## config.mk

```make
export PLATFORM = asap7
export DESIGN_NAME = wb_select_stage
export DESIGN_NICKNAME = d
export VERILOG_FILES = /design/src/rtl/wb_select_stage.sv
export SDC_FILE = /design/constraint.sdc
export NUM_CORES = 1
export LEC_CHECK = 0
export BUFFER_PORTS_ARGS = -buffer_cell BUFx3_ASAP7_75t_R
export CELL_PAD_IN_SITES_DETAIL_PLACEMENT = 2
export CELL_PAD_IN_SITES_GLOBAL_PLACEMENT = 2
export CORE_ASPECT_RATIO = 0.6
export CORE_MARGIN = 2
export CORE_UTILIZATION = 35
export CORNER = TC
export CTS_BUF_LIST = BUFx4_ASAP7_75t_R BUFx8_ASAP7_75t_R BUFx16f_ASAP7_75t_R
export DETAILED_ROUTE_END_ITERATION = 7
export GPL_TIMING_DRIVEN = 0
export HOLD_SLACK_MARGIN = 15.0
export PLACE_DENSITY_LB_ADDON = 0.1
export SETUP_SLACK_MARGIN = 10.0
export SLEW_MARGIN = 20
export SYNTH_ARGS = -nofsm -noshare
export SYNTH_HDL_FRONTEND = slang
export SYNTH_SLANG_ARGS = --single-unit
```

## constraint.sdc

```tcl
# times in ps, capacitances in fF
create_clock -name clk -period 560 [get_ports clk]
set_input_delay 84 -clock clk [delete_from_list [all_inputs] [get_ports clk]]
set_output_delay 84 -clock clk [all_outputs]
set_load 2 [all_outputs]
```

## src/rtl/wb_select_stage.sv

```systemverilog
// wb_select_stage
//   Registered writeback-select stage. Picks one of NSRC result sources at
//   accept time and carries the destination register address and a
//   qualified write enable alongside it. A main register (M) drives the
//   outputs and a one-entry skid register (S) catches a beat when the
//   register file stalls. in_ready therefore comes straight from a flop.
//
// Ports
//   clk, rst_n           clock, asynchronous active-low reset
//   in_valid / in_ready  upstream handshake
//   sel                  source index for the offered beat
//   src_data             NSRC flattened sources, source k at [k*N +: N]
//   rd_addr, wr_en_in    destination register and write request
//   out_valid/out_ready  downstream (register-file) handshake
//   out_data             selected value (0 when sel is out of range)
//   out_addr             destination register
//   out_wr_en            write enable, suppressed for R0 and bad selects
//   out_err              beat carried sel >= NSRC
module wb_select_stage #(
    parameter  int N    = 16,
    parameter  int NSRC = 4,
    parameter  int AW   = 4,
    localparam int SELW = (NSRC > 1) ? $clog2(NSRC) : 1
) (
    input  logic              clk,
    input  logic              rst_n,
    input  logic              in_valid,
    output logic              in_ready,
    input  logic [SELW-1:0]   sel,
    input  logic [NSRC*N-1:0] src_data,
    input  logic [AW-1:0]     rd_addr,
    input  logic              wr_en_in,
    output logic              out_valid,
    input  logic              out_ready,
    output logic [N-1:0]      out_data,
    output logic [AW-1:0]     out_addr,
    output logic              out_wr_en,
    output logic              out_err
);

    localparam int unsigned NSRC_U = NSRC;

    typedef struct packed {
        logic          valid;
        logic [N-1:0]  data;
        logic [AW-1:0] addr;
        logic          wen;
        logic          err;
    } entry_t;

    entry_t m_q, m_d;
    entry_t s_q, s_d;

    logic [N-1:0] sel_data;
    logic         sel_err;
    entry_t       new_e;
    logic         accept;
    logic         drain;

    // Source select; an index with no matching source yields 0 and flags err.
    always_comb begin
        sel_data = '0;
        sel_err  = 1'b1;
        for (int unsigned k = 0; k < NSRC_U; k++) begin
            if (32'(sel) == k) begin
                sel_data = src_data[k*N +: N];
                sel_err  = 1'b0;
            end
        end
    end

    always_comb begin
        new_e.valid = 1'b1;
        new_e.data  = sel_data;
        new_e.addr  = rd_addr;
        // R0 is hardwired to zero, so a write to it is never requested.
        new_e.wen   = wr_en_in && (rd_addr != '0) && !sel_err;
        new_e.err   = sel_err;
    end

    assign in_ready = !s_q.valid;
    assign accept   = in_valid && in_ready;
    assign drain    = m_q.valid && out_ready;

    // S always holds the younger beat, so it refills M before any new input.
    always_comb begin
        m_d = m_q;
        s_d = s_q;
        if (!m_q.valid || drain) begin
            if (s_q.valid) begin
                m_d       = s_q;
                s_d.valid = 1'b0;
            end else if (accept) begin
                m_d = new_e;
            end else begin
                m_d.valid = 1'b0;
            end
        end else if (accept) begin
            s_d = new_e;
        end
    end

    always_ff @(posedge clk or negedge rst_n) begin
        if (!rst_n) begin
            m_q <= '0;
            s_q <= '0;
        end else begin
            m_q <= m_d;
            s_q <= s_d;
        end
    end

    assign out_valid = m_q.valid;
    assign out_data  = m_q.data;
    assign out_addr  = m_q.addr;
    assign out_wr_en = m_q.valid && m_q.wen;
    assign out_err   = m_q.err;

endmodule

```

Word level (Yosys, flattened, before mapping). Index checks and enable logic that the tools add are counted.

Bits of input ports: 75. Register bits after elaboration: 46. Output and inout port bits: 24. Logic and storage cells: 42.

Reduce and logical (&&, ||, !) cells: 15. Equal/unequal tests: 3. Mux-type cells: 13. Bitwise operators: 1.

Operators by type and width (count): $mux 16 (4); $mux 23 (2); $mux 22 (1); $mux 1 (6); $logic_and 1x1->1 (5); $eq 2x2->1 const B (2); $reduce_and 2->1 (2); $reduce_bool 2->1 (2); $reduce_bool 4->1 (1); $logic_not 1->1 (3); $eq 2x1->1 const B (1); $logic_not 2->1 (1); $logic_or 1x1->1 (1); $not 1->1 (1).

Logic depth before layout (Yosys ltp). Gate-level depths: netlist (run 1).

Depth in word-level cells: 9. Gate-level depth with buffers: 6. Mapped depth without buffers: 4.

Worst setup path before layout (run 1). OpenSTA, ideal clock, no wires.

Path type: input-to-reg. From: input port sel[1]. To: register m_q (netlist bit out_data[14]). Stages: 5. Setup time: 19.8 ps. Required time: 540.2 ps. Path buffers: 2. Path slack: 336.3 ps. Data arrival time: 203.8 ps. Cells stage by stage: BUFx12f BUFx2 OA211x2 NOR2x1 OA211x2.

Longest elaborated chain between the ends: 7. Elaborated cells on any way between the ends: 10.

RTL lines: start, declared (line 29) `input logic [SELW-1:0] sel,`; $logic_not 2->1 (line 65) `if (32'(sel) == k) begin`; $mux 16 (3 in a row) (line 65); $mux 16 * (line 65); $mux 22 * (line 93) `end else if (accept) begin`; $mux 23 * (line 90) `if (s_q.valid) begin`; end signal, assigned (line 108) `m_q <= m_d;`; end, declared (line 51) `entry_t m_q, m_d;`.

Mark *: on every way between the ends. The rest lies on a longest branch, timed or not. The select of a mux whose other input is x is not followed. A chain may end at the register's enable or synchronous reset.

Worst setup path after layout (run 1).
From: register m_q (netlist bit out_valid). To: output port out_valid.

RTL lines: end, declared (line 33) `output logic out_valid,`.

No word-level cell between the ends.

==> qor.yml, run 1 <==
setup_path:
  path_depth: 2
  end_kind: "output port"
  cp_top_family: "flip-flops"
  worst_setup_path_start_kind: "register"
  r2r_slack_ps: 322
  worst-path-buf-inv: 2
  slowest_delay_ps: 83
  required_ps: 476
  crit_arrival_ps: 180
  worst-path-max-fanout: 3
  crit_chain: "INVx1 -> BUFx3"
  worstReg2RegEnd: "out_data[13]$_DFFE_PN0P_"
  reg2reg_depth: 4
  worstSetupPathType: "register to output port"
  cp_slowest_cell: "DFFASRHQNx1"
  reg2reg_from: "out_valid$_DFFE_PN0P_"
cts:
  cts_tree: "done"
  cts.sinks: 44
  clk_pin_slew_ps: 27
  insertion_delay_ps: 59
  root_buffer: "BUFx4"
  cts_resized: 0
  postCtsSetupRepairBufs: 0
  clock_path_buffers: 2
  cts-buffers-inserted: 5
  holdBufCountCts: 0
  htreeDepth: 2
route:
  ant_nets: 0
  dr_wl_m3_um: 514
  vias: 3496
  wl_m4_um: 109
  viasPerCell: 6.188
  wirelength_um: 1213
  first_pass_iters: 4
  drt-m2-wl_um: 481
  drtIter0Drc: 90
  drc: 0
  routedWlPerCell_um: 2.147
logic_synthesis:
  ys_warn_count: 1
  yosysSeqAreaShare_pct: 38.22
  ys_types: 23
  ys_ff_latch: 44
  synth_area_per_cell_um2: 0.1226
  synthesis.instances: 356
  syn_area_um2: 43.64
pwr:
  p_sw_uw: 106.4
  power.leakage_nw: 41.29
  vdd_drop_max_mv: 1.507
  pwr_density_cell_nw_per_um2: 5489
  comb_power_share_pct: 42.1
  p_sw_share_pct: 34.31
  p_int_uw: 203.7
  pwr-share-seq_pct: 40.7
  clockPowerShare_pct: 17.2
sta:
  holdWs_ps: 39.09
  slew_headroom_pct: 54.02
  max_slew.worst_pin.slew_ps: 147.1
  fin_tns_setup_ps: 0
  final.setup.worst_slack_ps: 295.6
  setup_viol: 0
  clock_skew_ps: 3.202
  rsz0062_at_grt: "no"
  hold_viol_final: 0
  fmax_mhz: 3782
  finalWorstPathRequiredPeriod_ps: 264.4
  fin_crit_sh_pct: 47.22
  maxSlewViolCount: 0
flow_run:
  cap_violations: 0
layout:
  diodes: 0
  final_cell_mix: "BUFx3 (99), INVx1 (71), NAND2x1 (53), OA211x2 (52)"
  syn2layout_area_growth_pct: 29.50
  layout-drive-gt1-share_pct: 41.95
  final_nets: 577
  final_common_cell: "BUFx3"
  instances_no_fill: 565
place:
  gp_congestion: 0.5459
  placed_cells: 557
  dp.final_hpwl_um: 999.9
  place_ws_ps: 299.1
  io_buffers: 96
hold_path:
  hold_class: "primary input to asynchronous set/reset pin"
global_route:
  grt_remaining_overflow: 0
  grt_usage_pct: 6.243
  grt_pass1_vias: 3648
  grt_pass1_wl_um: 1883
  grt_max_degree: 45
die:
  dieArea_um2: 232.9
  io_pins: 99
  die_h_um: 12.65
  fp-row-count: 31
  start_util_pct: 36.43
  chipWidth_um: 18.42
  core_area_um2: 119.8
run_status:
  status: "finished, final reports clean"
## cell usage after synthesis, drive strengths merged
library cell | count | area (um^2)
TIELO | 1 | 0.04374
AND3 | 1 | 0.08748
OR4 | 1 | 0.1021
NAND2 | 53 | 4.636
NOR2 | 39 | 3.470
DFFASRHQN | 44 | 16.68
AOI22 | 1 | 0.1458
OR3 | 18 | 1.575
AO21 | 22 | 2.027
BUF | 43 | 4.724
AND2 | 1 | 0.08748
TIEHI | 1 | 0.04374
OA211 | 52 | 6.065
AOI21 | 5 | 0.5832
INV | 72 | 3.164
OA21 | 2 | 0.2041
## layer usage
layer  up-vias  part of all wire, %  GRT usage (%)
M5           2                  8.8          3.372
M7           -                    0              0
M2        1868                   40          13.27
M1        1353                    -              -
M6           0                    0              0
M3         176                   42          11.12
M4          97                  9.0          3.114
## stage by stage
| step | total power [mW] | instance area, um^2 | util [%] |
|---|---|---|---|
| after floorplan | 0.2175 | 45.52 | - |
| after global placement | 0.2583 | 55.72 | 46.52 |
| after detailed placement | 0.2606 | 55.72 | 46.52 |
| after CTS | 0.3134 | 56.51 | 47.18 |
| after global routing | 0.3225 | 56.51 | 47.18 |
| final | 0.3102 | 56.51 | 47.18 |
## power by group through the flow
| stage | logic [mW] | registers (mW) | clock network (mW) |
|---|---|---|---|
| 2_1_floorplan | 0.0905 | 0.127 | 0 |
| 3_3_place_gp | 0.130 | 0.128 | 0 |
| 3_5_place_dp | 0.132 | 0.129 | 0 |
| 4_1_cts | 0.132 | 0.126 | 0.0545 |
| 5_1_grt | 0.138 | 0.128 | 0.0568 |
| 6_report | 0.131 | 0.126 | 0.0534 |
## worst max path at each step
stage,from,to
final,out_valid$_DFFE_PN0P_,out_valid
after global routing,out_data[8]$_DFFE_PN0P_,out_data[8]
after CTS,out_valid$_DFFE_PN0P_,out_wr_en
after detailed placement,sel[0],out_data[13]$_DFFE_PN0P_
after global placement,sel[0],out_data[13]$_DFFE_PN0P_
after floorplan,sel[1],out_data[14]$_DFFE_PN0P_
## sequential cells by signal, summed over array words and instances (netlist names)
register / count
s_q: 22
out_data: 16
out_addr: 4
m_q: 1
out_valid: 1
## area by class of cell
cell class / count / area, um^2
clock buffer: 5 / 0.5103
fill: 861 / 63.26
sequential: 44 / 16.68
tie: 45 / 1.968
inverter: 72 / 3.164
buffer: 43 / 4.724
multi-input combinational: 195 / 18.98
clock inverter: 3 / 0.2770
tap: 62 / 1.808
timing repair buffer: 96 / 8.398
## logic make-up after synthesis
family                 synth area share [%]
AND/OR/NAND/NOR                       22.82
flip-flops                            38.22
other                                0.2005
AO/OA/AOI/OAI                         20.68
buffers and inverters                 18.08
## worst register-to-register path, stage by stage, from the launching register on
cell,delay (ps)
DFFASRHQNx1,81
NOR2x2,27
OR3x1,52
BUFx3,37
OA211x2,37
Note: power is estimated with default switching activity, not from simulation.
==> inputs of run 2 (changes only) <==
--- a/config.mk
+++ b/config.mk
@@ -10,7 +10,7 @@
 export CELL_PAD_IN_SITES_GLOBAL_PLACEMENT = 2
 export CORE_ASPECT_RATIO = 0.6
 export CORE_MARGIN = 2
-export CORE_UTILIZATION = 35
+export CORE_UTILIZATION = 30
 export CORNER = TC
 export CTS_BUF_LIST = BUFx4_ASAP7_75t_R BUFx8_ASAP7_75t_R BUFx16f_ASAP7_75t_R
 export DETAILED_ROUTE_END_ITERATION = 7
==> constraint.sdc (replaced) <==
# times in ps, capacitances in fF
create_clock -name clk -period 230 [get_ports clk]
set_input_delay 34.5 -clock clk [delete_from_list [all_inputs] [get_ports clk]]
set_output_delay 34.5 -clock clk [all_outputs]
set_load 2 [all_outputs]
==> run 2 against run 1 <==
The run now ends with negative setup slack unresolved. Wire length up 11%. Clock skew up 1.4 ps. Global-route usage about the same. Worst setup slack worse by 300 ps. Sequential share of layout area down 2.2 points. Utilization down 4.2 points. Power rose to 2.6 times the previous value. Critical path depth up 3. Final area up 8.2%. Final cell count up 6.5%. Flip-flop and latch count unchanged. Largest cell class unchanged. Non-clock buffer count up 31.
==> qor.yml, run 2 (synthesized netlist as in run 1, its figures left out) <==
cts:
  cts-buffers-inserted: 5  # unchanged
  htreeDepth: 2  # unchanged
  clk_pin_slew_ps: 29  # about the same
  clock_path_buffers: 2  # unchanged
  root_buffer: "BUFx4"
  cts_tree: "done"
  insertion_delay_ps: 59  # about the same
  cts.sinks: 44  # unchanged
die:
  fp-row-count: 34  # +9.7%
  io_pins: 99  # unchanged
  chipWidth_um: 19.57  # +6.3%
  start_util_pct: 30.67  # -5.8 points
  core_area_um2: 142.3  # +19%
  dieArea_um2: 261.1  # +12%
  die_h_um: 13.34  # +5.5%
setup_path:
  worstReg2RegEnd: "out_data[0]$_DFFE_PN0P_"
  path_common_cell: "BUFx6f"
  worst-path-max-fanout: 8  # +5
  cp_slowest_cell: "DFFASRHQNx1"
  crit_chain: "BUFx6f -> AO21x2 -> BUFx6f -> NAND2x1 -> OA211x2"
  slowest_delay_ps: 78  # -5 ps
  cp_top_family: "flip-flops"
  reg2reg_from: "s_q[22]$_DFFE_PN0P_"
  end_kind: "register"
  crit_arrival_ps: 272  # +92 ps
  worstSetupPathType: "register to register"
  required_ps: 272  # -204 ps
  worst-path-buf-inv: 2  # unchanged
  worst_setup_path_start_kind: "register"
  r2r_slack_ps: -0.06  # -322 ps
  reg2reg_depth: 5  # +1
global_route:
  grt_usage_pct: 6.232  # -0.011 points
  grt_pass1_vias: 3707  # +1.6%
  grt_max_degree: 30  # -33%
  grt_remaining_overflow: 0  # unchanged
  grt_pass1_wl_um: 2059  # +9.3%
sta:
  finalWorstPathRequiredPeriod_ps: 230.1
  final.setup.worst_slack_ps: -0.06023  # -295.7 ps
  slew_headroom_pct: 57.91  # +3.9 points
  max_slew.worst_pin.slew_ps: 134.7  # -12.43 ps
  fmax_mhz: 4347
  rsz0062_at_grt: "yes"
  setup_viol: 1  # +1
  fin_crit_sh_pct: 100.0
  hold_viol_final: 0  # unchanged
  maxSlewViolCount: 0  # unchanged
  holdWs_ps: 19.90  # -19.19 ps
  clock_skew_ps: 4.598  # +1.396 ps
run_status:
  failed_checks: "negative setup slack"
  status: "finished with violations"
route:
  viasPerCell: 6.045  # -2.3%
  routedWlPerCell_um: 2.239  # +4.3%
  vias: 3639  # +4.1%
  wirelength_um: 1348  # +11%
  ant_nets: 0  # unchanged
  first_pass_iters: 4  # unchanged
  drtIter0Drc: 69  # -23%
  drc: 0  # unchanged
layout:
  largest_reg_flops: 22  # unchanged
  diodes: 0  # unchanged
  final_common_cell: "BUFx3"
  finalCoreUtilization_pct: 42.99  # -4.2 points
  top_register: "s_q"
  layout-drive-gt1-share_pct: 48.69  # +6.7 points
  instances_no_fill: 602  # +6.5%
  syn2layout_area_growth_pct: 40.16
  final_cell_mix: "BUFx3 (109), INVx1 (70), OA211x2 (52), NAND2x1 (48)"
  final_nets: 608  # +5.4%
  final_area_um2: 61.16  # +8.2%
hold_path:
  hold_path_depth: 3
  holdPathEnd: "out_valid$_DFFE_PN0P_"
  hold_class: "primary input to register"
  min_from: "in_valid"
pwr:
  pwr_density_cell_nw_per_um2: 13270  # +140%
  total_power_uw: 811.8  # +160%
  power.leakage_nw: 47.56  # +15%
  vdd_drop_max_mv: 3.874  # +160%
place:
  placed_cells: 563  # +1.1%
  dpl_cell_area_um2: 55.93  # +0.37%
  gp_congestion: 0.5233  # -4.1%
  dp.final_hpwl_um: 1047  # +4.8%
  io_buffers: 96  # unchanged
flow_run:
  cap_violations: 0  # unchanged
==> run 2: how the worst max path moves through the flow <==
stage                                      from                 endpoint  slack, ps  cells after the start
after detailed placement  out_valid$_DFFE_PN0P_  out_data[8]$_DFFE_PN0P_          2                      4
after floorplan             s_q[22]$_DFFE_PN0P_  out_data[0]$_DFFE_PN0P_         10                      5
final                       s_q[22]$_DFFE_PN0P_  out_data[0]$_DFFE_PN0P_      -0.06                      5
after CTS                 out_valid$_DFFE_PN0P_                out_wr_en          4                      3
after global routing        s_q[22]$_DFFE_PN0P_  out_data[1]$_DFFE_PN0P_         -8                      5
after global placement      s_q[22]$_DFFE_PN0P_  out_data[2]$_DFFE_PN0P_          2                      5
==> run 2: through the flow <==
step | setup TNS [ps] | worst slack, ps
after CTS | 0 | 4.055
final | -0.06023 | -0.06023
after global routing | -71.60 | -7.761
after detailed placement | 0 | 1.928
after global placement | 0 | 2.332
after floorplan | 0 | 10.18
==> run 2: cell type report <==
class	instances	area [um^2]
multi-input combinational	195	19.93
sequential	44	16.68
buffer	43	5.147
fill	958	81.11
timing repair buffer	127	11.42
clock inverter	2	0.1750
clock buffer	6	0.6853
tap	68	1.983
inverter	72	3.178
tie	45	1.968
==> run 2: timing repair <==
item | in CTS | in global routing
pin swaps | 1 | 7
resized for setup | 6 | 36
hold buffers | 15 | 0
setup buffers | 8 | 5
hold endpoints to repair | 56 | 0
setup endpoints to repair | 35 | 44
cloned | 1 | 2
==> run 2: worst min-delay path: stages <==
cell and delay [ps]:
BUFx2 15, BUFx3 19, OR3x1 28
==> run 2: per-layer routing <==
layer	part of all wire, %	global-route usage (%)	routed length [um]	vias to the layer above
M2	43	13.98	576	1986
M6	0	0	0	0
M4	13	4.159	171	57
M5	5.0	2.100	67	0
M3	40	10.59	533	181
M7	0	0	0	-
M1	-	-	-	1415
==> run 2: where the power goes <==
group	total (mW)	switching [mW]	leakage, nW	internal [mW]
Combinational	0.359	0.148	38.6	0.211
Clock	0.140	0.0813	1.04	0.0587
Sequential	0.312	0.0439	7.91	0.269
